===== src/rtl/fft8_frame_sequencer.sv =====
// fft8_frame_sequencer: frames a complex sample stream for a free-running
// 8-point FFT core. The core has no handshake and a fixed register latency.
//
// Flow: LOAD collects eight samples, WAIT sits out the core latency, and
// UNLOAD streams bins X0..X7 in natural order. Frames never overlap.
//
// Optional build macro FFT_SEQ_FRAMECNT_EN adds frame_cnt[15:0]. This counter
// steps on every bin-7 output handshake and wraps from 0xFFFF to 0.
//
// Handshake rule on both streams: a transfer happens on a rising clk edge
// where valid && ready are both high. A source holds its payload stable while
// valid && !ready. s_ready and m_valid come straight from registers.
module fft8_frame_sequencer #(
  parameter int W        = 8,
  parameter int CORE_LAT = 1
) (
  input  logic           clk,
  input  logic           rst,
  input  logic           s_valid,
  output logic           s_ready,
  input  logic [W-1:0]   s_re,
  input  logic [W-1:0]   s_im,
  output logic           m_valid,
  input  logic           m_ready,
  output logic [W-1:0]   m_re,
  output logic [W-1:0]   m_im,
  output logic [2:0]     m_idx,
  output logic           m_last,
  output logic           busy,
  output logic [8*W-1:0] core_in_re,
  output logic [8*W-1:0] core_in_im,
  input  logic [8*W-1:0] core_out_re,
  input  logic [8*W-1:0] core_out_im
`ifdef FFT_SEQ_FRAMECNT_EN
  ,
  output logic [15:0]    frame_cnt
`endif
);

  // The wait counter only needs to cover CORE_LAT in the range 1..7.
  localparam logic [2:0] LAT = 3'(CORE_LAT);

  typedef enum logic [1:0] {
    S_LOAD   = 2'd0,
    S_WAIT   = 2'd1,
    S_UNLOAD = 2'd2
  } state_t;

  state_t     state, state_nxt;
  logic       s_ready_nxt;
  logic       m_valid_nxt;

  logic [2:0] cnt;   // next input slot to write
  logic [2:0] wcnt;  // remaining core-latency cycles

  logic [W-1:0] ibuf_re [8];
  logic [W-1:0] ibuf_im [8];
  logic [W-1:0] obuf_re [8];
  logic [W-1:0] obuf_im [8];

  logic s_acc;      // input sample transfer this edge
  logic last_acc;   // transfer of the eighth sample
  logic wait_done;  // core output is valid for the held frame
  logic m_hs;       // output bin transfer this edge
  logic last_hs;    // transfer of bin 7

  assign s_acc     = s_valid && s_ready && (state == S_LOAD);
  assign last_acc  = s_acc && (cnt == 3'd7);
  assign wait_done = (state == S_WAIT) && (wcnt == 3'd0);
  assign m_hs      = m_valid && m_ready && (state == S_UNLOAD);
  assign last_hs   = m_hs && (m_idx == 3'd7);

  // State register plus the registered handshake flags it drives.
  always_ff @(posedge clk or posedge rst) begin
    if (rst) begin
      state   <= S_LOAD;
      s_ready <= 1'b0;
      m_valid <= 1'b0;
    end else begin
      state   <= state_nxt;
      s_ready <= s_ready_nxt;
      m_valid <= m_valid_nxt;
    end
  end

  // Next state and next handshake flags; every target defaults to its hold value.
  always_comb begin
    state_nxt   = state;
    s_ready_nxt = s_ready;
    m_valid_nxt = m_valid;
    case (state)
      S_LOAD: begin
        s_ready_nxt = 1'b1;
        m_valid_nxt = 1'b0;
        if (last_acc) begin
          state_nxt   = S_WAIT;
          s_ready_nxt = 1'b0;
        end
      end
      S_WAIT: begin
        s_ready_nxt = 1'b0;
        m_valid_nxt = 1'b0;
        if (wait_done) begin
          state_nxt   = S_UNLOAD;
          m_valid_nxt = 1'b1;
        end
      end
      S_UNLOAD: begin
        s_ready_nxt = 1'b0;
        m_valid_nxt = 1'b1;
        if (last_hs) begin
          state_nxt   = S_LOAD;
          m_valid_nxt = 1'b0;
          s_ready_nxt = 1'b1;
        end
      end
      default: begin
        state_nxt   = S_LOAD;
        s_ready_nxt = 1'b0;
        m_valid_nxt = 1'b0;
      end
    endcase
  end

  // Sample counter: advances per accepted sample and is cleared when bin 7 leaves.
  // Accepting slot 7 wraps it to 0 naturally.
  always_ff @(posedge clk or posedge rst) begin
    if (rst) begin
      cnt <= 3'd0;
    end else if (s_acc) begin
      cnt <= cnt + 3'd1;
    end else if (last_hs) begin
      cnt <= 3'd0;
    end
  end

  // Wait counter: loaded with the core latency on the last accept and run down in WAIT.
  always_ff @(posedge clk or posedge rst) begin
    if (rst) begin
      wcnt <= 3'd0;
    end else if (last_acc) begin
      wcnt <= LAT;
    end else if ((state == S_WAIT) && (wcnt != 3'd0)) begin
      wcnt <= wcnt - 3'd1;
    end
  end

  // Input frame buffer: written only by accepted samples, so the core input holds
  // steady through WAIT and UNLOAD.
  always_ff @(posedge clk or posedge rst) begin
    if (rst) begin
      for (int k = 0; k < 8; k++) begin
        ibuf_re[k] <= '0;
        ibuf_im[k] <= '0;
      end
    end else if (s_acc) begin
      ibuf_re[cnt] <= s_re;
      ibuf_im[cnt] <= s_im;
    end
  end

  // Pack the input frame for the core: slot k maps to bits [W*k +: W].
  always_comb begin
    core_in_re = '0;
    core_in_im = '0;
    for (int k = 0; k < 8; k++) begin
      core_in_re[W*k +: W] = ibuf_re[k];
      core_in_im[W*k +: W] = ibuf_im[k];
    end
  end

  // Spectrum capture: snapshot all eight bins once the core latency has elapsed.
  always_ff @(posedge clk or posedge rst) begin
    if (rst) begin
      for (int k = 0; k < 8; k++) begin
        obuf_re[k] <= '0;
        obuf_im[k] <= '0;
      end
    end else if (wait_done) begin
      for (int k = 0; k < 8; k++) begin
        obuf_re[k] <= core_out_re[W*k +: W];
        obuf_im[k] <= core_out_im[W*k +: W];
      end
    end
  end

  // Bin index: steps per output handshake and wraps to 0 after bin 7.
  always_ff @(posedge clk or posedge rst) begin
    if (rst) begin
      m_idx <= 3'd0;
    end else if (m_hs) begin
      m_idx <= m_idx + 3'd1;
    end
  end

  // Output payload is a mux of the captured spectrum. It is stable whenever
  // m_idx is not advancing.
  always_comb begin
    m_re   = obuf_re[m_idx];
    m_im   = obuf_im[m_idx];
    m_last = (m_idx == 3'd7);
    busy   = (state != S_LOAD) || (cnt != 3'd0);
  end

`ifdef FFT_SEQ_FRAMECNT_EN
  // Completed-frame counter: steps on each bin-7 handshake and wraps at 16 bits.
  always_ff @(posedge clk or posedge rst) begin
    if (rst) begin
      frame_cnt <= 16'd0;
    end else if (last_hs) begin
      frame_cnt <= frame_cnt + 16'd1;
    end
  end
`endif

endmodule


===== config.mk =====
export PLATFORM = asap7
export DESIGN_NAME = fft8_frame_sequencer
export DESIGN_NICKNAME = d
export VERILOG_FILES = /design/src/rtl/fft8_frame_sequencer.sv
export SDC_FILE = /design/constraint.sdc
export NUM_CORES = 1
export LEC_CHECK = 0
export BUFFER_PORTS_ARGS = -buffer_cell BUFx2_ASAP7_75t_R
export CORE_MARGIN = 1
export CORE_UTILIZATION = 51
export CORNER = BC
export CTS_CLUSTER_SIZE = 30
export DETAILED_ROUTE_END_ITERATION = 10
export PLACE_DENSITY = 0.84
export SETUP_SLACK_MARGIN = 2.0
export SYNTH_ARGS = -nofsm -noshare
export SYNTH_HDL_FRONTEND = slang
export SYNTH_SLANG_ARGS = --single-unit

===== constraint.sdc =====
# times in ps, capacitances in fF
create_clock -name clk -period 690 [get_ports clk]
set_input_delay 172.5 -clock clk [delete_from_list [all_inputs] [get_ports clk]]
set_output_delay 172.5 -clock clk [all_outputs]
set_load 1 [all_outputs]

==> metrics.yaml, run 1 <==
outcome: "complete, no violations"
required_ps: 518
drive_gt1_share_pct: 39.1
final_common_cell: "BUFx2"
fillCellCount: 1832
die_x_um: 21.3
drc_errors: 0
ant_nets: 0
syn_to_final_growth_pct: 20.0
slew-limit-headroom_pct: 7.35
peakVddDrop_mv: 4.13
grt_max_degree: 111
port_buffers: 298
setup_viol: 0
cp_num_buf_inv: 3
timing.clock.skew_ps: 4.86
synth_cell_type_count: 33
synthesis.area_um2: 189
first_pass_iters: 4
cts_buffers: 30
yosys-top-cells-area: "DFFASRHQNx1 (54%), OA21x2 (14%), NAND2x1 (11%), INVx1 (4.1%), AOI211x1 (3.0%)"
postCtsHoldBufs: 0
leakage_nw: 107
design.final.nets: 1914
yosysTopAreaCell: "DFFASRHQNx1"
drtIter0Drc: 449
fmax_mhz: 1940
yosysSeqAreaShare_pct: 53.9
wl_m4_um: 685
cpPeakStageDelay_ps: 105
cp_slowest_cell: "INVx1"
crit_family: "buffers and inverters"
rsz0062_at_grt: "no"
routed_wl_mm: 4.22
initial_utilization_pct: 51.4
cp_max_fo: 100
final_hold_viol_count: 0
cts_num_sinks: 269
worst_setup_path_end_kind: "output port"
period_minus_slack_ps: 516
dieArea_um2: 452
path_cells: "BUFx6f > INVx1 > AND2x2 > AOI211x1 > OR4x1 > BUFx2"
clk_pin_slew_ps: 13
cts_tree: "built"
layout_common_cells: "BUFx2 (313), DFFASRHQNx1 (269), TIEHIx1 (269), OA21x2 (257), NAND2x1 (231)"
path_class: "register to output port"
clockBufferDepth: 3
vias: 13400
rows: 71
syn-instance-count: 1243
whs_ps: 47.6
design_area_um2: 227
grt_pass1_vias: 12100
ys_seq_elements: 269
grt_use_total_pct: 11.1
powerDensity_mw_per_mm2: 12600
vias_per_cell: 6.95
num_io_pins: 299
root_buffer: "BUFx4"
core_area_um2: 369
synth_top_area_share_pct: 53.9
overflow: 0
m3WireLength_mm: 1.98
maxSlewViolCount: 0
max_cap_violations: 0
hpwl_mm: 3.06
arrival_ps: 344
yosys_warnings: 1
fp.dieH_um: 21.3
clkLatencyLatePin_ps: 75
cts-resized-gates: 0
avgSynthCellArea_um2: 0.152
fin_crit_sh_pct: 74.8
setup_tns_ps: 0
gp_congestion: 0.590
antenna_cells: 0
htree_levels: 1
routedWlPerCell_um: 2.19
postPlaceCellArea_um2: 220
start_kind: "register"
worstMarginPinSlew_ps: 296
wl_m2_mm: 1.37
postCtsSetupRepairBufs: 0
worstHoldPathType: "register to register"
grt_pass1_wl_mm: 6.52
metrics by stage:
stage	total power (W)	setup WS, ps	cells	utilization [%]
6_report	0.00287	174	1927	61.6
5_1_grt	0.00297	157	1927	61.6
4_1_cts	0.00287	153	1927	61.6
3_5_place_dp	0.00240	234	1876	59.6
3_3_place_gp	0.00238	239	1876	59.6
2_1_floorplan	0.00209	4.90	1511	-
logic make-up after synthesis:
group                  Yosys count  synth area share, %
flip-flops                     269                 53.9
AO/OA/AOI/OAI                  364                 20.9
buffers and inverters          260                 8.39
other                            1               0.0231
XOR/XNOR                         2                0.169
AND/OR/NAND/NOR                347                 16.6
final timing paths:
path,startpoint,endpoint,slack (ps),depth (start not counted)
worst min register to register,obuf_im[37]$_DFFE_PP0P_,obuf_im[37]$_DFFE_PP0P_,48,2
worst max register to register,state[1]$_DFFE_PP0P_,obuf_im[54]$_DFFE_PP0P_,372,5
min in group asynchronous,rst,core_in_re[1]$_DFFE_PP0P_,114,2
max in group asynchronous,rst,core_in_re[6]$_DFFE_PP0P_,385,3
worst min-delay path,obuf_im[37]$_DFFE_PP0P_,obuf_im[37]$_DFFE_PP0P_,48,2
worst max-delay path,m_idx[0]$_DFFE_PP0P_,m_re[7],174,6
layer usage:
metal,track usage [%],up-vias,share of wire [%]
M7,0,-,0
M6,0,0,0.14
M5,2.86,2,4.1
M4,4.25,173,16
M3,21.7,1164,47
M2,25.9,7258,33
M1,-,4794,-
cell type report:
class	count	area, µm²	share of cell area [%]
Inverter	179	7.93	3.49
Timing Repair Buffer	304	22.5	9.92
Multi-Input combinational cell	713	71.4	31.4
Sequential cell	269	102	44.9
Tie cell	269	11.8	5.18
Clock buffer	51	7.35	3.24
Tap cell	142	4.14	1.82
power breakdown:
group / switching (W) / leakage, nW / internal [W] / total [W]
clock: 0.000201 / 6.13 / 0.000264 / 0.000464
combinational: 0.000576 / 70.5 / 0.000726 / 0.00130
sequential: 0.000186 / 30.0 / 0.000920 / 0.00111
synth_stat cells (all sizes together):
cell / instances
DFFASRHQN: 269
OA21: 257
NAND2: 233
INV: 179
BUF: 81
AND2: 37
OR3: 37
AO21: 35
OA211: 33
AOI211: 32
OR4: 19
NOR2: 5
OAI21: 5
OR5: 4
AND3: 3
AND5: 3
OR2: 3
AOI21: 2
NAND3: 2
XNOR2: 2
AND4: 1
TIEHI: 1
registers in the layout, summed over array words and instances (netlist names):
register,flops
obuf_im,64
state,2
m_valid,1
obuf_re,64
core_in_re,64
wcnt,3
cnt,3
m_idx,3
s_ready,1
core_in_im,64
worst min-delay path: stages, from the launching register on:
cell and delay [ps]:
DFFASRHQNx1 41, NAND2x1 7, OA21x2 12
No activity file was read; power rests on OpenSTA's default activity.
==> inputs of run 2 (changes only) <==
--- a/config.mk
+++ b/config.mk
@@ -7,11 +7,11 @@
 export LEC_CHECK = 0
 export BUFFER_PORTS_ARGS = -buffer_cell BUFx2_ASAP7_75t_R
 export CORE_MARGIN = 1
-export CORE_UTILIZATION = 51
+export CORE_UTILIZATION = 56
 export CORNER = BC
 export CTS_CLUSTER_SIZE = 30
 export DETAILED_ROUTE_END_ITERATION = 10
-export PLACE_DENSITY = 0.84
+export PLACE_DENSITY = 0.87
 export SETUP_SLACK_MARGIN = 2.0
 export SYNTH_ARGS = -nofsm -noshare
 export SYNTH_HDL_FRONTEND = slang
==> constraint.sdc (replaced) <==
# times in ps, capacitances in fF
create_clock -name clk -period 530 [get_ports clk]
set_input_delay 132.5 -clock clk [delete_from_list [all_inputs] [get_ports clk]]
set_output_delay 132.5 -clock clk [all_outputs]
set_load 1 [all_outputs]
==> run 2 against run 1 <==
  * Final area rose by 0.37%
  * Non-clock buffer count rose by 1
  * Register-to-register slack got worse by 210 ps
  * Worst hold slack got worse by 0.18 ps
  * Clock skew rose by 0.40 ps
  * Combinational power rose by 32%
  * Setup slack got worse by 110 ps
  * Flip-flop and latch count did not move
  * Core utilization rose by 7.2 points
  * Cell count fell by 0.21%
  * Critical path type unchanged
  * Largest cell class unchanged
  * Largest power group unchanged
==> metrics.yaml, run 2 (same netlist as run 1, synthesis figures left out) <==
postPlaceCellArea_um2: 220  # about the same
timing.clock.skew_ps: 5.26  # +0.400 ps
dieArea_um2: 416  # -8.1%
slew-limit-headroom_pct: 12.4  # +5.1 points
period_minus_slack_ps: 469
drtIter0Drc: 389  # -13%
hpwl_mm: 3.08  # +0.44%
leakage_nw: 108  # +1.1%
reg2reg_slack_ps: 163  # -210 ps
drive_gt1_share_pct: 39.2  # +0.14 points
drc_errors: 0  # unchanged
rsz0062_at_grt: "no"
core_area_um2: 331  # -10%
gp_congestion: 0.592  # +0.27%
max_cap_violations: 0  # unchanged
fmax_mhz: 2130
routedWlPerCell_um: 2.18  # -0.48%
setup_viol: 0  # unchanged
worst-r2r-cell-count: 5  # unchanged
overflow: 0  # unchanged
min_path_cells: 2  # unchanged
m3WireLength_mm: 1.98  # -0.15%
grt_use_total_pct: 12.1  # +1.0 points
peakVddDrop_mv: 6.64  # +61%
rows: 67  # -5.6%
setup_tns_ps: 0  # unchanged
wl_m2_mm: 1.29  # -6.3%
die_x_um: 20.4  # -4.1%
required_ps: 398  # -120 ps
routed_wl_mm: 4.19  # -0.69%
clkLatencyLatePin_ps: 76  # about the same
highest_layer: "M5"
wl_m4_um: 720  # +5.1%
vias_per_cell: 6.97  # +0.29%
design_area_um2: 228  # +0.37%
clockBufferDepth: 3  # unchanged
design.final.nets: 1915  # +0.052%
syn_to_final_growth_pct: 20.4
grt_pass1_wl_mm: 6.50  # -0.41%
root_buffer: "BUFx4"
clk_pin_slew_ps: 13  # about the same
outcome: "complete, no violations"
arrival_ps: 337  # -7 ps
antenna_cells: 0  # unchanged
initial_utilization_pct: 57.2  # +5.8 points
worstHoldPathType: "register to register"
htree_levels: 1  # unchanged
cts_num_sinks: 269  # unchanged
ant_nets: 0  # unchanged
cts-resized-gates: 0  # unchanged
cts_tree: "built"
start_kind: "register"
maxSlewViolCount: 0  # unchanged
final_common_cell: "BUFx2"
reg2reg_to: "obuf_im[6]$_DFFE_PP0P_"
fin_total_pwr_w: 0.00380  # +32%
vias: 13400  # +0.082%
first_pass_iters: 4  # unchanged
port_buffers: 298  # unchanged
cp_max_fo: 99  # -1.0%
cts_buffers: 30  # unchanged
whs_endpoint: "obuf_im[38]$_DFFE_PP0P_"
postCtsHoldBufs: 0  # unchanged
layout_common_cells: "BUFx2 (309), DFFASRHQNx1 (269), TIEHIx1 (269), OA21x2 (257), NAND2x1 (231)"
worst_setup_path_end_kind: "output port"
hp-start: "obuf_im[38]$_DFFE_PP0P_"
final_hold_viol_count: 0  # unchanged
fin_crit_sh_pct: 88.5
r2r_start: "state[1]$_DFFE_PP0P_"
fp.dieH_um: 20.4  # -4.1%
grt_max_degree: 117  # +5.4%
grt_pass1_vias: 12300  # +1.0%
powerDensity_mw_per_mm2: 16700  # +32%
worstMarginPinSlew_ps: 280  # -16.2 ps
path_class: "register to output port"
postCtsSetupRepairBufs: 0  # unchanged
num_io_pins: 299  # unchanged
run 2: critical path, cell delays in order (launching register included):
cell and delay, ps:
DFFASRHQNx1 45, BUFx6f 25, OA211x2 63, OR4x1 28
BUFx2 16
run 2: how the worst max path moves through the flow:
| stage | from | endpoint | slack, ps | depth (start not counted) |
|---|---|---|---|---|
| 2_1_floorplan | rst | cnt[0]$_DFFE_PP0P_ | 145 | 1 |
| 3_3_place_gp | s_valid | core_in_re[47]$_DFFE_PP0P_ | 184 | 5 |
| 3_5_place_dp | s_valid | core_in_re[43]$_DFFE_PP0P_ | 178 | 5 |
| 4_1_cts | m_idx[0]$_DFFE_PP0P_ | m_im[7] | 103 | 5 |
| 5_1_grt | m_idx[0]$_DFFE_PP0P_ | m_im[7] | 54 | 4 |
| 6_report | m_idx[0]$_DFFE_PP0P_ | m_im[7] | 61 | 4 |
run 2: metal layers:
layer	global-route usage [%]	vias up
M1	-	4799
M2	29.0	7183
M3	23.8	1215
M4	3.82	205
M5	3.24	0
M6	0	0
M7	0	-
run 2: through the flow:
step	utilization [%]	hold WS, ps	std cells	worst slack, ps
finish	68.8	47.4	1923	61.0
global route	68.8	48.0	1923	53.8
CTS	68.8	47.3	1923	103
detailed placement	66.3	46.7	1869	178
global placement	66.3	46.8	1869	184
floorplan	-	45.7	1511	145
run 2: layout make-up:
class                   instances  area [µm²]
clock buffers                  53        8.22
clock inverters                 1      0.0729
fillers                      1593         103
inverters                     179        7.96
multi-input cells             713        71.4
flip-flops and latches        269         102
well taps                     134        3.91
tie cells                     269        11.8
repair buffers                305        22.6
run 2: report_power, final:
part,internal [W],leakage [nW],switching (W)
Combinational,0.000947,70.6,0.000759
Sequential,0.00120,30.0,0.000242
Clock,0.000393,7.07,0.000265
==> inputs of run 3 (changes only) <==
--- a/config.mk
+++ b/config.mk
@@ -6,7 +6,8 @@
 export NUM_CORES = 1
 export LEC_CHECK = 0
 export BUFFER_PORTS_ARGS = -buffer_cell BUFx2_ASAP7_75t_R
-export CORE_MARGIN = 1
+export CORE_ASPECT_RATIO = 1.5
+export CORE_MARGIN = 1.2
 export CORE_UTILIZATION = 56
 export CORNER = BC
 export CTS_CLUSTER_SIZE = 30
==> run 3 against run 2 <==
  * The run now ends with slew limit unresolved
  * Setup slack gained 23 ps
  * Final area is 0.74% lower
  * Via count down 0.63%
  * Fmax rose by 5.1%
  * Clock-buffer cell count down 33
  * Register-to-register slack better by 31 ps
  * Die area rose by 4.4%
  * Combinational power about the same
  * Largest cell class unchanged
==> metrics.yaml, run 3 (same netlist as run 1, synthesis figures left out) <==
outcome: "complete, but fails checks"
violations: "slew limit"
gp_congestion: 0.551  # -6.9%
slew-limit-headroom_pct: -7.60  # -20 points
vias_per_cell: 6.93  # -0.63%
setup_tns_ps: 0  # unchanged
grt_pass1_wl_mm: 6.73  # +3.6%
routedWlPerCell_um: 2.30  # +5.3%
cts_buffers: 14  # -53%
antenna_cells: 0  # unchanged
num_io_pins: 299  # unchanged
syn_to_final_growth_pct: 19.6
grt_max_degree: 117  # unchanged
cp_max_fo: 99  # unchanged
final_hold_viol_count: 0  # unchanged
dieArea_um2: 434  # +4.4%
leakage_nw: 106  # -1.6%
cts-resized-gates: 0  # unchanged
powerDensity_mw_per_mm2: 16200  # -2.6%
root_buffer: "BUFx8"
period_minus_slack_ps: 446  # -22.8 ps
design_area_um2: 226  # -0.74%
port_buffers: 298  # unchanged
fmax_mhz: 2240  # +5.1%
fin_util_pct: 68.3  # -0.51 points
whs_ps: 47.1  # -0.324 ps
clkLatencyLatePin_ps: 63  # -12 ps
setup.worst_path.start: "m_idx[0]$_DFFE_PP0P_"
hpwl_mm: 3.30  # +7.2%
max_cap_violations: 0  # unchanged
routed_wl_mm: 4.42  # +5.3%
pwr-share-comb_pct: 46.2  # +1.3 points
netSwitchingFraction_pct: 34.3  # +1.0 points
hp-start: "obuf_im[21]$_DFFE_PP0P_"
maxSlewViolCount: 35  # +35
core_area_um2: 331  # about the same
vias: 13300  # -0.63%
grt_use_total_pct: 12.1  # -0.021 points
first_pass_iters: 4  # unchanged
path_class: "register to output port"
clockBufferDepth: 3  # unchanged
design.final.nets: 1901  # -0.73%
ant_nets: 0  # unchanged
cts_tree: "built"
die_x_um: 17.4  # -15%
postCtsSetupRepairBufs: 0  # unchanged
worst-r2r-cell-count: 5  # unchanged
start_kind: "register"
final_common_cell: "BUFx2"
reg2reg_to: "obuf_im[20]$_DFFE_PP0P_"
whs_endpoint: "obuf_im[21]$_DFFE_PP0P_"
worstHoldPathType: "register to register"
arrival_ps: 314  # -23 ps
drc_errors: 0  # unchanged
r2r_start: "state[1]$_DFFE_PP0P_"
power_switching_w: 0.00126  # -0.43%
initial_utilization_pct: 57.2  # about the same
postPlaceCellArea_um2: 221  # +0.45%
rows: 82  # +22%
min_path_cells: 2  # unchanged
drive_gt1_share_pct: 38.2  # -1.0 points
clk_pin_slew_ps: 16  # +3 ps
rsz0062_at_grt: "no"
peakVddDrop_mv: 7.35  # +11%
pwr-share-clk_pct: 14.5  # -2.8 points
layout_common_cells: "BUFx2 (299), DFFASRHQNx1 (269), TIEHIx1 (269), OA21x2 (257), NAND2x1 (231)"
worst_setup_path_end_kind: "output port"
setup_viol: 0  # unchanged
timing.clock.skew_ps: 6.00  # +0.741 ps
grt_pass1_vias: 12100  # -1.1%
required_ps: 398  # about the same
internal_power_w: 0.00242  # -4.8%
reg2reg_slack_ps: 194  # +31 ps
cts_num_sinks: 269  # unchanged
fp.dieH_um: 24.9  # +22%
power.share.sequential_pct: 39.3  # +1.5 points
drtIter0Drc: 251  # -35%
htree_levels: 1  # unchanged
worstMarginPinSlew_ps: 344  # +64.0 ps
postCtsHoldBufs: 0  # unchanged
overflow: 0  # unchanged
fin_crit_sh_pct: 84.2  # -4.3 points
run 3: cell types whose count changed in the layout (fill, tap and decap cells not counted):
cell	change
BUFx6f	-1
BUFx12	-4
CKINVDCx6p67	+1
BUFx3	+3
BUFx16f	+12
BUFx8	-28
BUFx4	-3
BUFx2	-10
run 3: area by class of cell:
class	count	area, µm²
clock buffer	20	5.21
clock inverter	2	0.423
fill	1595	105
inverter	179	7.96
multi-input combinational	713	71.4
sequential	269	102
tap	164	4.78
tie	269	11.8
timing repair buffer	307	22.7
run 3: power groups by stage:
stage	registers (W)	clock network (W)	logic [W]
4_1_cts	0.00144	0.000536	0.00169
3_5_place_dp	0.00146	0	0.00168
3_3_place_gp	0.00145	0	0.00166
5_1_grt	0.00146	0.000556	0.00177
2_1_floorplan	0.00142	0	0.00130
6_report	0.00145	0.000532	0.00170
run 3: how the worst max path moves through the flow:
stage	end	slack, ps	cells after the start
after floorplan	cnt[0]$_DFFE_PP0P_	145	1
after global placement	m_re[0]	181	5
after detailed placement	core_in_im[46]$_DFFE_PP0P_	180	5
after CTS	m_re[0]	111	5
after global routing	m_re[0]	103	5
final	m_im[7]	84	4
run 3: metal layers:
metal	track usage (%)	part of all wire, %	routed length, µm
M2	26.3	30	1310
M3	26.2	52	2280
M4	4.29	16	719
M5	2.20	2.4	106
M6	0	0	0
M7	0	0	0
run 3: critical path, stage by stage, from the launching register on:
cell	delay [ps]
DFFASRHQNx1	46
BUFx6f	25
OA211x2	60
OR4x1	28
BUFx2	15
run 3: per-stage QoR:
stage / worst slack [ps] / cells / total power, W
2_1_floorplan: 145 / 1511 / 0.00272
3_3_place_gp: 181 / 1901 / 0.00311
3_5_place_dp: 180 / 1901 / 0.00314
4_1_cts: 111 / 1923 / 0.00367
5_1_grt: 103 / 1923 / 0.00378
6_report: 83.8 / 1923 / 0.00368
